==> src/rtl/drum_access_sched_if.sv <==
// Request/grant and drum-timing bundle between the drum access scheduler and its two requesters.
interface drum_access_sched_if;
    logic       req_cpu;
    logic [6:0] addr_cpu;
    logic       dbl_cpu;
    logic       req_io;
    logic [6:0] addr_io;
    logic [4:0] bit_time;
    logic [6:0] word_time;
    logic       T0;
    logic       T28;
    logic       gnt_cpu;
    logic       gnt_io;
    logic       xfer;
    logic       xfer_w1;
    logic       done;
    logic       err;

    modport master (
        output req_cpu, addr_cpu, dbl_cpu, req_io, addr_io,
        input  bit_time, word_time, T0, T28, gnt_cpu, gnt_io, xfer, xfer_w1, done, err
    );

    modport slave (
        input  req_cpu, addr_cpu, dbl_cpu, req_io, addr_io,
        output bit_time, word_time, T0, T28, gnt_cpu, gnt_io, xfer, xfer_w1, done, err
    );
endinterface

==> src/rtl/drum_access_sched.sv <==
// Drum timing counters plus single-owner CPU/IO arbitration of the drum transfer window.
// Define DRUM_ACCESS_DOUBLE_EN to honour CPU double-word (two-word, 58-cycle) transfers.
module drum_access_sched (
    input logic                CLOCK,
    input logic                rst,
    drum_access_sched_if.slave bus
);
    typedef enum logic [1:0] {StIdle, StWait, StXfer} state_e;

    state_e     state_q, state_d;
    logic [4:0] bit_q;
    logic [6:0] word_q;
    logic       owner_q, owner_d;  // 1: CPU owns the operation, 0: I/O
    logic [6:0] target_q, target_d;
    logic       dbl_q, dbl_d;
    logic [5:0] cnt_q, cnt_d;
    logic       done_q, done_d;
    logic       err_q, err_d;

    logic       bit_last;
    logic       win_cpu;
    logic       win_dbl;
    logic [6:0] win_addr;
    logic [6:0] acc_target;
    logic [5:0] last_cnt;

    // Word whose last bit precedes the first bit of word w.
    function automatic logic [6:0] prev_word(input logic [6:0] w);
        return (w == 7'd0) ? 7'd107 : w - 7'd1;
    endfunction

    assign bit_last = (bit_q == 5'd28);

    always_ff @(posedge CLOCK) begin
        if (!rst) begin
            bit_q  <= 5'd0;
            word_q <= 7'd0;
        end else begin
            bit_q <= bit_last ? 5'd0 : bit_q + 5'd1;
            if (bit_last) begin
                word_q <= (word_q == 7'd107) ? 7'd0 : word_q + 7'd1;
            end
        end
    end

    always_comb begin
        win_cpu  = bus.req_cpu;
        win_addr = win_cpu ? bus.addr_cpu : bus.addr_io;
`ifdef DRUM_ACCESS_DOUBLE_EN
        win_dbl  = win_cpu & bus.dbl_cpu;
`else
        win_dbl  = 1'b0;
`endif
        acc_target = win_dbl ? {win_addr[6:1], 1'b0} : win_addr;
        last_cnt   = dbl_q ? 6'd57 : 6'd28;

        state_d  = state_q;
        owner_d  = owner_q;
        target_d = target_q;
        dbl_d    = dbl_q;
        cnt_d    = cnt_q;
        done_d   = 1'b0;
        err_d    = 1'b0;

        unique case (state_q)
            StIdle: begin
                if (bus.req_cpu || bus.req_io) begin
                    if (acc_target > 7'd107) begin
                        err_d = 1'b1;
                    end else begin
                        owner_d  = win_cpu;
                        target_d = acc_target;
                        dbl_d    = win_dbl;
                        cnt_d    = 6'd0;
                        state_d  = (bit_last && word_q == prev_word(acc_target)) ? StXfer : StWait;
                    end
                end
            end
            StWait: begin
                // A withdrawn request abandons the wait even on the start cycle.
                if (!(owner_q ? bus.req_cpu : bus.req_io)) begin
                    state_d = StIdle;
                end else if (bit_last && word_q == prev_word(target_q)) begin
                    state_d = StXfer;
                end
            end
            StXfer: begin
                if (cnt_q == last_cnt) begin
                    state_d = StIdle;
                    done_d  = 1'b1;
                end else begin
                    cnt_d = cnt_q + 6'd1;
                end
            end
            default: state_d = StIdle;
        endcase
    end

    always_ff @(posedge CLOCK) begin
        if (!rst) begin
            state_q  <= StIdle;
            owner_q  <= 1'b0;
            target_q <= 7'd0;
            dbl_q    <= 1'b0;
            cnt_q    <= 6'd0;
            done_q   <= 1'b0;
            err_q    <= 1'b0;
        end else begin
            state_q  <= state_d;
            owner_q  <= owner_d;
            target_q <= target_d;
            dbl_q    <= dbl_d;
            cnt_q    <= cnt_d;
            done_q   <= done_d;
            err_q    <= err_d;
        end
    end

    assign bus.bit_time  = bit_q;
    assign bus.word_time = word_q;
    assign bus.T0        = (bit_q == 5'd0);
    assign bus.T28       = bit_last;
    assign bus.gnt_cpu   = (state_q != StIdle) & owner_q;
    assign bus.gnt_io    = (state_q != StIdle) & ~owner_q;
    assign bus.xfer      = (state_q == StXfer);
    assign bus.done      = done_q;
    assign bus.err       = err_q;

`ifdef DRUM_ACCESS_DOUBLE_EN
    assign bus.xfer_w1 = (state_q == StXfer) & (cnt_q >= 6'd29);
`else
    logic unused_dbl;
    assign unused_dbl  = bus.dbl_cpu;
    assign bus.xfer_w1 = 1'b0;
`endif
endmodule

==> src/flat_wrapper.sv <==
// flat-port wrapper written by rule: the top's interface ports become plain ports
module drum_access_sched_flat 
  (CLOCK, rst, bus_req_cpu, bus_addr_cpu, bus_dbl_cpu, bus_req_io, bus_addr_io, bus_bit_time, bus_word_time, bus_T0, bus_T28, bus_gnt_cpu, bus_gnt_io, bus_xfer, bus_xfer_w1, bus_done, bus_err);
  drum_access_sched_if bus_i ();
  input logic CLOCK;
  input logic rst;
  input wire logic [$bits(bus_i.req_cpu)-1:0] bus_req_cpu;
  input wire logic [$bits(bus_i.addr_cpu)-1:0] bus_addr_cpu;
  input wire logic [$bits(bus_i.dbl_cpu)-1:0] bus_dbl_cpu;
  input wire logic [$bits(bus_i.req_io)-1:0] bus_req_io;
  input wire logic [$bits(bus_i.addr_io)-1:0] bus_addr_io;
  output wire logic [$bits(bus_i.bit_time)-1:0] bus_bit_time;
  output wire logic [$bits(bus_i.word_time)-1:0] bus_word_time;
  output wire logic [$bits(bus_i.T0)-1:0] bus_T0;
  output wire logic [$bits(bus_i.T28)-1:0] bus_T28;
  output wire logic [$bits(bus_i.gnt_cpu)-1:0] bus_gnt_cpu;
  output wire logic [$bits(bus_i.gnt_io)-1:0] bus_gnt_io;
  output wire logic [$bits(bus_i.xfer)-1:0] bus_xfer;
  output wire logic [$bits(bus_i.xfer_w1)-1:0] bus_xfer_w1;
  output wire logic [$bits(bus_i.done)-1:0] bus_done;
  output wire logic [$bits(bus_i.err)-1:0] bus_err;
  assign bus_i.req_cpu = bus_req_cpu;
  assign bus_i.addr_cpu = bus_addr_cpu;
  assign bus_i.dbl_cpu = bus_dbl_cpu;
  assign bus_i.req_io = bus_req_io;
  assign bus_i.addr_io = bus_addr_io;
  assign bus_bit_time = bus_i.bit_time;
  assign bus_word_time = bus_i.word_time;
  assign bus_T0 = bus_i.T0;
  assign bus_T28 = bus_i.T28;
  assign bus_gnt_cpu = bus_i.gnt_cpu;
  assign bus_gnt_io = bus_i.gnt_io;
  assign bus_xfer = bus_i.xfer;
  assign bus_xfer_w1 = bus_i.xfer_w1;
  assign bus_done = bus_i.done;
  assign bus_err = bus_i.err;
  drum_access_sched u_core (.CLOCK(CLOCK), .rst(rst), .bus(bus_i));
endmodule
==> config.mk <==
export PLATFORM = asap7
export DESIGN_NAME = drum_access_sched_flat
export DESIGN_NICKNAME = d
export VERILOG_FILES = /design/src/rtl/drum_access_sched_if.sv /design/src/rtl/drum_access_sched.sv /design/src/flat_wrapper.sv
export SDC_FILE = /design/constraint.sdc
export NUM_CORES = 1
export LEC_CHECK = 0
export ABC_CLOCK_PERIOD_IN_PS = 230
export BUFFER_PORTS_ARGS = -buffer_cell BUFx2_ASAP7_75t_R
export CAP_MARGIN = 20
export CELL_PAD_IN_SITES_DETAIL_PLACEMENT = 0
export CELL_PAD_IN_SITES_GLOBAL_PLACEMENT = 2
export CORE_ASPECT_RATIO = 0.75
export CORE_UTILIZATION = 33
export CORNER = BC
export DETAILED_ROUTE_END_ITERATION = 8
export PLACE_DENSITY_LB_ADDON = 0.1
export REMOVE_ABC_BUFFERS = 1
export SYNTH_ARGS = -nofsm -noshare
export SYNTH_HDL_FRONTEND = slang
export SYNTH_SLANG_ARGS = --single-unit
export TNS_END_PERCENT = 20
==> constraint.sdc <==
# times in ps, capacitances in fF
create_clock -name CLOCK -period 230 [get_ports CLOCK]
set_input_delay 46 -clock CLOCK [delete_from_list [all_inputs] [get_ports CLOCK]]
set_output_delay 46 -clock CLOCK [all_outputs]
set_load 2 [all_outputs]
# After elaboration in Yosys (flattened, before gate mapping)
# Cells that the tools add are included.
[word_totals]
reg_bits = 30
input_bits = 19
wordCells = 64
[classes]
add_sub_neg = 5
n_lt_le_gt_ge = 1
eq_ne = 12
mux = 18
n_bitwise = 5
reduce_logical = 15
[ops]
columns = ["op", "n"]
rows = [
  ["$mux 7", 4],
  ["$mux 6", 3],
  ["$eq 7x7->1", 2],
  ["$logic_not 7->1", 2],
  ["$sub 7x1->7 const B", 2],
  ["$mux 2", 6],
  ["$pmux 6 s2", 1],
  ["$reduce_and 4->1", 2],
  ["$add 7x1->7 const B", 1],
  ["$eq 7x7->1 const B", 1],
  ["$gt 7x7->1 const B", 1],
  ["$add 6x1->6 const B", 1],
  ["$eq 6x5->1 const B", 1],
  ["$pmux 2 s3", 1],
  ["$reduce_and 3->1", 2],
  ["$add 5x1->5 const B", 1],
  ["$eq 5x5->1 const B", 1],
  ["$logic_not 5->1", 1],
  ["$ne 2x1->1 const B", 2],
  ["$ne 2x2->1 const B", 2],
  ["$reduce_bool 2->1", 2],
  ["$mux 1", 3],
  ["$ne 3x3->1 const B", 1],
  ["$not 1->1", 3],
  ["other kinds (8)", 10],
]

# Logic depth before layout (Yosys ltp)
# Gate-level depths: netlist of run 1.
[logic_depth]
depth_word = 9
mapped_depth = 9
depth_no_buf = 7

# Least setup slack after synthesis of run 1
# No wires, ideal clock.
[synth_path]
path_type = "input to register"
startpoint = "input port bus_req_cpu"
endpoint = "register u_core.cnt_q[5]"
setup_time_ps = 15.3
t_arrival_ps = 228.8
t_required_ps = 214.7
slack_ps = -14.1
path_stages = 9
path_buffers = 2
path_cell_list = "BUFx4f INVx2 BUFx4f AO21x1 OA211x2 OA21x2 OR4x1 XOR2x2 AND3x1"
[synth_between]
elab_chain_len = 4
elab_cells_between_ends = 6
classes_between = "order compare (1); eq/ne (2); mux (1); reduce/logical (2)"
[synth_lines]
columns = ["element", "line_no", "rtl"]
rows = [
  ["start, declared", "flat_wrapper.sv:7", "input wire logic [$bits(bus_i.req_cpu)-1:0] bus_req_cpu;"],
  ["$mux 7", "drum_access_sched.sv:48", "win_addr = win_cpu ? bus.addr_cpu : bus.addr_io;"],
  ["$gt 7x7->1", "drum_access_sched.sv:68", "if (acc_target > 7'd107) begin"],
  ["$ne 2x2->1 (no line)", "-", ""],
  ["$reduce_and 4->1 (no line) *", "-", ""],
  ["end signal, assigned", "drum_access_sched.sv:113", "cnt_q <= cnt_d;"],
  ["end, declared", "drum_access_sched.sv:16", "logic [5:0] cnt_q, cnt_d;"],
]
# Mark *: on every way between the ends. The rest lies on a longest branch, timed or not.
# A chain may end at the register's enable or synchronous reset.

# Final worst setup path of run 1
[layout_path]
startpoint = "register u_core.bit_q[1], in the netlist u_core.bus.bit_time[1]"
endpoint = "output port bus_T28"
[layout_between]
elab_chain_len = 1
[layout_lines]
columns = ["element", "line_no", "rtl"]
rows = [
  ["start, declared", "drum_access_sched.sv:11", "logic [4:0] bit_q;"],
  ["start signal, assigned", "drum_access_sched.sv:39", "bit_q <= bit_last ? 5'd0 : bit_q + 5'd1;"],
  ["$eq 5x5->1", "drum_access_sched.sv:32", "assign bit_last = (bit_q == 5'd28);"],
  ["end, declared", "flat_wrapper.sv:15", "output wire logic [$bits(bus_i.T28)-1:0] bus_T28;"],
]
# No other way between the ends.

==> impl_metrics.env, run 1 <==
export IMPL_finalMaxSlewViolations=0
export IMPL_min_period_ps=223
export IMPL_crit_slowest_cell="DFFHQNx2"
export IMPL_reg2regPathDepth=7
export IMPL_cts_max_level=2
export IMPL_grt_usage=0.0585
export IMPL_whs_path_depth=3
export IMPL_portBuffers=36
export IMPL_crit_path_start_kind="flop"
export IMPL_relSlewSlack=0.760
export IMPL_fmax_ghz=4.48
export IMPL_rows=30
export IMPL_n_fill_cell=486
export IMPL_fin_util=0.409
export IMPL_cp_end_kind="primary output"
export IMPL_grt_overflow=0
export IMPL_cts_buffers=5
export IMPL_cts_hold_buf=0
export IMPL_critPathKind="reg2out"
export IMPL_rsz0062_at_grt="no"
export IMPL_vias=2295
export IMPL_post_synth_cell_area_avg_um2=0.123
export IMPL_final_cell_mix="BUFx2, DFFHQNx1, BUFx3"
export IMPL_max_cap_viol_count=0
export IMPL_status="complete, no violations"
export IMPL_synth_cells=247
export IMPL_cts_tree="done"
export IMPL_synth_ff_latch_count=30
export IMPL_power_density_nw_per_um2=21300
export IMPL_routedWlPerCell_um=1.71
export IMPL_synth_distinct_cells=38
export IMPL_finalNetCount=321
export IMPL_grt_pass1_vias=2153
export IMPL_remaining_drc_errors=0
export IMPL_grt_max_degree=29
export IMPL_synthFlopType="DFFHQNx1"
export IMPL_tightest_slew_ps=76.8
export IMPL_worstPathRequired_ps=184
export IMPL_netlist_area_um2=30.3
export IMPL_wl_m4_um=45
export IMPL_start_util=0.339
export IMPL_die_w_um=13.1
export IMPL_num_io_pins=39
export IMPL_hp_class="in2reg"
export IMPL_antennaDiodeCount=0
export IMPL_path_max_fanout=6
export IMPL_grt_pass1_wl_mm=1.01
export IMPL_worstPathArrival_ps=177
export IMPL_dieArea_um2=134
export IMPL_drive_above_1_share=0.485
export IMPL_setup_viol=0
export IMPL_synth_seq_area_share=0.289
export IMPL_drtPass1Iterations=4
export IMPL_core_area_um2=89.2
export IMPL_timing_hold_ws_ps=36.8
export IMPL_wl_m3_um=240
export IMPL_dp_hpwl_um=490
export IMPL_cts_root_buffer="BUFx4"
export IMPL_clockBufferDepth=2
export IMPL_slowest_delay_ps=52
export IMPL_clkTransAtPathRegs_ps=14
export IMPL_clk_latency_ps=40
export IMPL_cts_sinks=30
export IMPL_viasPerCell=6.36
export IMPL_die_height_um=10.3
export IMPL_period_share=0.970
export IMPL_drt_m2_wl_um=307
export IMPL_final_common_cell="BUFx2"
export IMPL_hold_viol_final=0
export IMPL_leakagePower_nw=25.4
export IMPL_place_gp_congestion=0.512
export IMPL_syn_to_final_growth_pct=20.6
export IMPL_async_reset_ff_frac=0
export IMPL_path_cells="INVx8 -> OR5x2 -> BUFx6f -> INVx2 -> BUFx2"
export IMPL_totalWireLength_um=616
export IMPL_fin_skew_ps=1.98
export IMPL_yosysWarningCount=1
export IMPL_drt_initial_drc_count=32
export IMPL_postRouteAntennaNets=0
export IMPL_peakVddDrop_mv=6.05
-- through the flow --
| stage | instances | setup WS [ps] | cell area (um2) | setup TNS, ps | total power, mW |
|---|---|---|---|---|---|
| 2_1_floorplan | 233 | -9.79 | 28.9 | -14.0 | 0.558 |
| 3_3_place_gp | 354 | -15.2 | 35.7 | -127 | 0.658 |
| 3_5_place_dp | 354 | -14.2 | 35.7 | -122 | 0.656 |
| 4_1_cts | 360 | 1.27 | 36.3 | 0 | 0.782 |
| 5_1_grt | 361 | 1.09 | 36.5 | 0 | 0.805 |
| 6_report | 361 | 6.80 | 36.5 | 0 | 0.776 |
-- path summary, 6_finish.rpt --
kind                                               from                 endpoint  slack [ps]
worst min-delay path                         bus_req_io           u_core.bus.err          37
worst max register to register   u_core.bus.bit_time[1]  u_core.bus.word_time[6]          15
worst max-delay path             u_core.bus.bit_time[1]                  bus_T28           7
worst min register to register  u_core.bus.word_time[3]  u_core.bus.word_time[3]          55
-- power by group --
part           internal [mW]  switching [mW]
logic                  0.209           0.157
clock network         0.0626          0.0659
registers              0.245          0.0358
-- critical path, delay by kind of cell (launching register included) --
family,cells,cell delay [ps]
flops,1,52
simple gates,1,38
buf+inv,4,46
-- state kept, by name (all words and copies together) (netlist names) --
signal	cells
u_core.bus.err	1
u_core.target_q	7
u_core.bus.done	1
u_core.cnt_q	6
u_core.state_q	2
u_core.owner_q	1
u_core.bus.bit_time	5
u_core.bus.word_time	7
-- cells in the mapped netlist, types with 2 or more instances --
| cell type | number | area share |
|---|---|---|
| DFFHQNx1 | 30 | 0.29 |
| AND2x2 | 19 | 0.055 |
| INVx1 | 19 | 0.027 |
| NAND2x1 | 19 | 0.055 |
| AND3x1 | 18 | 0.052 |
| AO21x1 | 15 | 0.043 |
| OR3x1 | 15 | 0.043 |
| XNOR2x2 | 14 | 0.074 |
| OA211x2 | 10 | 0.039 |
| OA21x2 | 10 | 0.034 |
| BUFx2 | 7 | 0.017 |
| NOR2x1 | 7 | 0.020 |
| XOR2x2 | 7 | 0.037 |
| AND4x1 | 6 | 0.020 |
| OR2x2 | 6 | 0.017 |
| OR4x1 | 6 | 0.020 |
| AO32x1 | 4 | 0.015 |
| BUFx4f | 4 | 0.015 |
| OAI21x1 | 4 | 0.015 |
| AOI21x1 | 3 | 0.012 |
| AND5x1 | 2 | 0.0077 |
| BUFx6f | 2 | 0.0096 |
| INVx2 | 2 | 0.0039 |
| NOR3x1 | 2 | 0.011 |
| OR3x2 | 2 | 0.0067 |
| OR5x1 | 2 | 0.0077 |
-- timing repair --
item	CTS	global route
endpoints found under the setup margin	1	1
gates resized for setup	1	2
setup buffers	0	1
pin swaps	0	0
-- cell type report --
| type | instances | area (um2) | share of cell area |
|---|---|---|---|
| tie | 1 | 0.0437 | 0.00120 |
| timing repair buffer | 62 | 5.19 | 0.142 |
| inverter | 23 | 1.17 | 0.0320 |
| multi-input combinational | 179 | 19.0 | 0.519 |
| tap | 60 | 1.75 | 0.0479 |
| clock buffer | 6 | 0.627 | 0.0172 |
| sequential | 30 | 8.76 | 0.240 |
-- layer usage --
| layer | GRT usage | vias up | part of all wire |
|---|---|---|---|
| M1 | - | 957 | - |
| M2 | 0.160 | 1213 | 0.50 |
| M3 | 0.0882 | 102 | 0.39 |
| M4 | 0.0208 | 23 | 0.073 |
| M5 | 0.0221 | 0 | 0.037 |
| M6 | 0 | 0 | 0 |
| M7 | 0 | - | 0 |
-- kinds of logic after synthesis --
family | synth area share
compound gates | 0.176
xor+xnor | 0.117
buf+inv | 0.0833
flops | 0.289
other cells | 0.00145
simple gates | 0.333
No activity file was read; power rests on OpenSTA's default activity.
==> run 2, diff against run 1 <==
--- a/config.mk
+++ b/config.mk
@@ -5,17 +5,18 @@
 export SDC_FILE = /design/constraint.sdc
 export NUM_CORES = 1
 export LEC_CHECK = 0
-export ABC_CLOCK_PERIOD_IN_PS = 230
+export ABC_CLOCK_PERIOD_IN_PS = 240
 export BUFFER_PORTS_ARGS = -buffer_cell BUFx2_ASAP7_75t_R
 export CAP_MARGIN = 20
 export CELL_PAD_IN_SITES_DETAIL_PLACEMENT = 0
 export CELL_PAD_IN_SITES_GLOBAL_PLACEMENT = 2
 export CORE_ASPECT_RATIO = 0.75
-export CORE_UTILIZATION = 33
+export CORE_UTILIZATION = 36
 export CORNER = BC
 export DETAILED_ROUTE_END_ITERATION = 8
 export PLACE_DENSITY_LB_ADDON = 0.1
 export REMOVE_ABC_BUFFERS = 1
+export SETUP_SLACK_MARGIN = 30.0
 export SYNTH_ARGS = -nofsm -noshare
 export SYNTH_HDL_FRONTEND = slang
 export SYNTH_SLANG_ARGS = --single-unit
==> constraint.sdc (replaced) <==
# times in ps, capacitances in fF
create_clock -name CLOCK -period 240 [get_ports CLOCK]
set_input_delay 48 -clock CLOCK [delete_from_list [all_inputs] [get_ports CLOCK]]
set_output_delay 48 -clock CLOCK [all_outputs]
set_load 2 [all_outputs]
==> impl_metrics.env, run 2 (synthesis gave the netlist of run 1 again) <==
export IMPL_grt_pass1_vias=2147
export IMPL_die_w_um=12.6
export IMPL_rows=29
export IMPL_drtPass1Iterations=3
export IMPL_tightest_slew_ps=81.8
export IMPL_vias=2316
export IMPL_routedWlPerCell_um=1.68
export IMPL_leakagePower_nw=25.5
export IMPL_comb_power_share=0.473
export IMPL_clk_latency_ps=38
export IMPL_min_period_ps=227
export IMPL_total_power_mw=0.717
export IMPL_grt_max_degree=29
export IMPL_cts_root_buffer="BUFx2"
export IMPL_dieArea_um2=125
export IMPL_seq_power_share=0.373
export IMPL_remaining_drc_errors=0
export IMPL_hold_viol_final=0
export IMPL_cp_end_kind="flop"
export IMPL_core_area_um2=82.4
export IMPL_n_fill_cell=443
export IMPL_p_int_mw=0.464
export IMPL_setup_viol=0
export IMPL_drive_above_1_share=0.492
export IMPL_num_io_pins=39
export IMPL_relSlewSlack=0.744
export IMPL_switchingPower_mw=0.253
export IMPL_stdcell_area_um2=36.5
export IMPL_final_cell_mix="BUFx2, DFFHQNx1, BUFx3"
export IMPL_antennaDiodeCount=0
export IMPL_dp_hpwl_um=483
export IMPL_peakVddDrop_mv=5.12
export IMPL_drt_initial_drc_count=63
export IMPL_final_common_cell="BUFx2"
export IMPL_status="complete, no violations"
export IMPL_postRouteAntennaNets=0
export IMPL_pwr_share_clk=0.154
export IMPL_hp_class="in2reg"
export IMPL_cts_sinks=30
export IMPL_fmax_ghz=4.40
export IMPL_path_max_fanout=4
export IMPL_critPathKind="reg2reg"
export IMPL_worstPathArrival_ps=257
export IMPL_syn_to_final_growth_pct=20.6
export IMPL_max_cap_viol_count=0
export IMPL_cts_buffers=5
export IMPL_crit_path_start_kind="flop"
export IMPL_clkTransAtPathRegs_ps=23
export IMPL_place_ws_ps=-6.03
export IMPL_switching_share=0.353
export IMPL_grt_pass1_wl_um=997
export IMPL_placed_area_um2=35.4
export IMPL_power_density_nw_per_um2=19700
export IMPL_finalSetupTns_ps=0
export IMPL_start_util=0.367
export IMPL_period_share=0.946
export IMPL_worst_slack_ps=12.9
export IMPL_rsz0062_at_grt="yes"
export IMPL_place_gp_congestion=0.542
export IMPL_viasPerCell=6.38
export IMPL_grt_overflow=0
export IMPL_finalMaxSlewViolations=0
export IMPL_cts_max_level=2
export IMPL_grt_usage=0.0616
export IMPL_die_height_um=9.94
export IMPL_totalWireLength_um=609
export IMPL_fin_util=0.443
export IMPL_cts_tree="done"
export IMPL_worstPathRequired_ps=270
export IMPL_fin_skew_ps=3.20
export IMPL_finalNetCount=323
export IMPL_clockBufferDepth=2
export IMPL_portBuffers=36
==> run 2: cell types whose count changed in the layout (fill, tap and decap cells not counted), sizes merged <==
cell | previous run | this run
BUF | 68 | 71
INV | 23 | 24
==> run 2: area by class of cell <==
class / instances / area [um2] / area share
well taps: 58 / 1.69 / 0.0463
clock inverters: 1 / 0.0729 / 0.00200
tie cells: 1 / 0.0437 / 0.00120
flip-flops and latches: 30 / 8.76 / 0.240
multi-input cells: 179 / 19.0 / 0.519
repair buffers: 64 / 5.26 / 0.144
clock buffers: 7 / 0.510 / 0.0140
inverters: 23 / 1.20 / 0.0328
==> run 2: metal layers <==
layer,vias to the layer above,global-route usage,wire (um)
M1,962,-,-
M2,1236,0.162,306
M3,96,0.0955,241
M4,22,0.0248,43
M5,0,0.0217,18
M6,0,0,0
M7,-,0,0
==> run 2: path summary, 6_finish.rpt <==
kind	start	to	slack, ps	cells past startpoint
setup / recovery	u_core.bus.bit_time[1]	u_core.bus.word_time[6]	13	8
hold / removal	bus_req_io	u_core.bus.err	38	3
setup reg to reg	u_core.bus.bit_time[1]	u_core.bus.word_time[6]	13	8
hold reg to reg	u_core.bus.word_time[3]	u_core.bus.word_time[3]	54	2
==> run 2: stage by stage <==
| step | cells | hold WS [ps] |
|---|---|---|
| 2_1_floorplan | 233 | 47.5 |
| 3_3_place_gp | 351 | 54.3 |
| 3_5_place_dp | 351 | 53.9 |
| 4_1_cts | 362 | 38.0 |
| 5_1_grt | 363 | 37.2 |
| 6_report | 363 | 38.3 |
==> run 2: power by group through the flow <==
stage	Sequential (mW)	Combinational, mW	Clock (mW)
floorplan	0.277	0.258	0
global placement	0.276	0.339	0
detailed placement	0.275	0.339	0
CTS	0.267	0.341	0.113
global route	0.270	0.355	0.118
finish	0.268	0.339	0.110
==> run 2: timing repair <==
| action | CTS | global route |
|---|---|---|
| setup endpoints to repair | 9 | 11 |
| gates resized for setup | 2 | 4 |
| pin swaps | 3 | 0 |
| setup buffers | 3 | 1 |
| hold buffers | 0 | 0 |
==> run 2: worst max-delay path, stage by stage, from the launching register on <==
cell	delay [ps]
DFFHQNx2	55
INVx8	6
OR5x2	37
BUFx3	16
OR3x2	25
OR3x2	27
OR2x6	21
OAI21x1	9
AND3x2	20
==> run 3, diff against run 2 <==
--- a/config.mk
+++ b/config.mk
@@ -5,13 +5,13 @@
 export SDC_FILE = /design/constraint.sdc
 export NUM_CORES = 1
 export LEC_CHECK = 0
-export ABC_CLOCK_PERIOD_IN_PS = 240
+export ABC_CLOCK_PERIOD_IN_PS = 280
 export BUFFER_PORTS_ARGS = -buffer_cell BUFx2_ASAP7_75t_R
 export CAP_MARGIN = 20
 export CELL_PAD_IN_SITES_DETAIL_PLACEMENT = 0
 export CELL_PAD_IN_SITES_GLOBAL_PLACEMENT = 2
 export CORE_ASPECT_RATIO = 0.75
-export CORE_UTILIZATION = 36
+export CORE_UTILIZATION = 39
 export CORNER = BC
 export DETAILED_ROUTE_END_ITERATION = 8
 export PLACE_DENSITY_LB_ADDON = 0.1
==> constraint.sdc (replaced) <==
# times in ps, capacitances in fF
create_clock -name CLOCK -period 280 [get_ports CLOCK]
set_input_delay 56 -clock CLOCK [delete_from_list [all_inputs] [get_ports CLOCK]]
set_output_delay 56 -clock CLOCK [all_outputs]
set_load 2 [all_outputs]
==> impl_metrics.env, run 3 (synthesis gave the netlist of run 1 again) <==
export IMPL_worstPathRequired_ps=224
export IMPL_grt_use_m3=0.0988
export IMPL_cts_max_level=2
export IMPL_final_cell_mix="BUFx2, DFFHQNx1, INVx1, AND2x2, NAND2x1"
export IMPL_placed_area_um2=33.6
export IMPL_rsz0062_at_grt="no"
export IMPL_max_cap_viol_count=0
export IMPL_min_period_ps=243
export IMPL_top_usage_layer="M2"
export IMPL_drtPass1Iterations=4
export IMPL_dp_hpwl_um=458
export IMPL_remaining_drc_errors=0
export IMPL_cts_buffers=5
export IMPL_gr_usage_m4=0.0237
export IMPL_drive_above_1_share=0.447
export IMPL_path_max_fanout=6
export IMPL_clockBufferDepth=2
export IMPL_clk_latency_ps=38
export IMPL_place_gp_congestion=0.527
export IMPL_cts_setup_buffers=0
export IMPL_n_fill_cell=424
export IMPL_vias=2219
export IMPL_num_io_pins=39
export IMPL_hp_class="in2reg"
export IMPL_die_height_um=9.63
export IMPL_syn_to_final_growth_pct=14.8
export IMPL_antennaDiodeCount=0
export IMPL_dieArea_um2=117
export IMPL_cts_resized=0
export IMPL_grt_pass1_vias=2060
export IMPL_cp_end_kind="primary output"
export IMPL_grt_pass1_wl_um=949
export IMPL_relSlewSlack=0.759
export IMPL_cts_sinks=30
export IMPL_status="complete, no violations"
export IMPL_multi_input_area_um2=19.0
export IMPL_grt_usage=0.0640
export IMPL_totalWireLength_um=588
export IMPL_viasPerCell=6.60
export IMPL_power_density_nw_per_um2=19100
export IMPL_finalSetupTns_ps=0
export IMPL_use_m2=0.171
export IMPL_hold_viol_final=0
export IMPL_die_w_um=12.2
export IMPL_setup_viol=0
export IMPL_cts_root_buffer="BUFx2"
export IMPL_tightest_slew_ps=77.3
export IMPL_rows=27
export IMPL_postRouteAntennaNets=0
export IMPL_fin_util=0.472
export IMPL_grt_overflow=0
export IMPL_core_area_um2=73.6
export IMPL_cts_tree="done"
export IMPL_crit_path_start_kind="flop"
export IMPL_finalMaxSlewViolations=0
export IMPL_finalNetCount=300
export IMPL_clkTransAtPathRegs_ps=23
export IMPL_period_share=0.866
export IMPL_start_util=0.411
export IMPL_grt_max_degree=29
export IMPL_fin_skew_ps=3.14
export IMPL_portBuffers=36
export IMPL_leakagePower_nw=23.3
export IMPL_peakVddDrop_mv=4.41
export IMPL_routedWlPerCell_um=1.75
export IMPL_regArea_um2=8.75
export IMPL_drt_initial_drc_count=55
export IMPL_stdcell_area_um2=34.8
export IMPL_fmax_ghz=4.12
export IMPL_worstPathArrival_ps=187
export IMPL_critPathKind="reg2out"
export IMPL_final_common_cell="BUFx2"
export IMPL_cts_hold_buf=0
export IMPL_total_power_mw=0.663
==> run 3: routing by layer <==
metal / vias up / share of wire / routed length, um
M1: 916 / - / -
M3: 88 / 0.38 / 226
M7: - / 0 / 0
M6: 0 / 0 / 0
M4: 23 / 0.075 / 44
M5: 0 / 0.032 / 19
M2: 1192 / 0.51 / 298
==> run 3: worst paths after layout <==
| check | slack [ps] | startpoint | cells past startpoint | endpoint |
|---|---|---|---|---|
| max | 37 | u_core.bus.bit_time[1] | 5 | bus_T28 |
| min | 47 | bus_req_io | 3 | u_core.bus.err |
| max reg2reg | 52 | u_core.bus.bit_time[1] | 7 | u_core.bus.word_time[6] |
| min reg2reg | 55 | u_core.bus.word_time[3] | 2 | u_core.bus.word_time[3] |
==> run 3: final cells by class <==
| type | instances | share of cell area |
|---|---|---|
| flip-flops and latches | 30 | 0.252 |
| well taps | 54 | 0.0453 |
| inverters | 23 | 0.0336 |
| clock buffers | 8 | 0.0331 |
| repair buffers | 41 | 0.0898 |
| multi-input cells | 179 | 0.545 |
| tie cells | 1 | 0.00126 |
==> run 3: worst max-delay path: stages, from the launching register on <==
cell	delay, ps
DFFHQNx1	56
INVx8	8
OR5x2	39
BUFx3	20
INVx2	8
BUFx2	15
==> run 3: power breakdown <==
part | total [mW] | switching, mW | internal, mW
Sequential | 0.233 | 0.0332 | 0.200
Clock | 0.167 | 0.0634 | 0.104
Combinational | 0.262 | 0.119 | 0.144
==> run 3: metrics by stage <==
step	setup WS (ps)	hold slack, ps	cells
global placement	17.6	54.2	328
finish	37.4	47.3	336
CTS	35.5	46.1	336
floorplan	40.2	51.0	233
global route	31.5	46.5	336
detailed placement	16.8	53.7	328
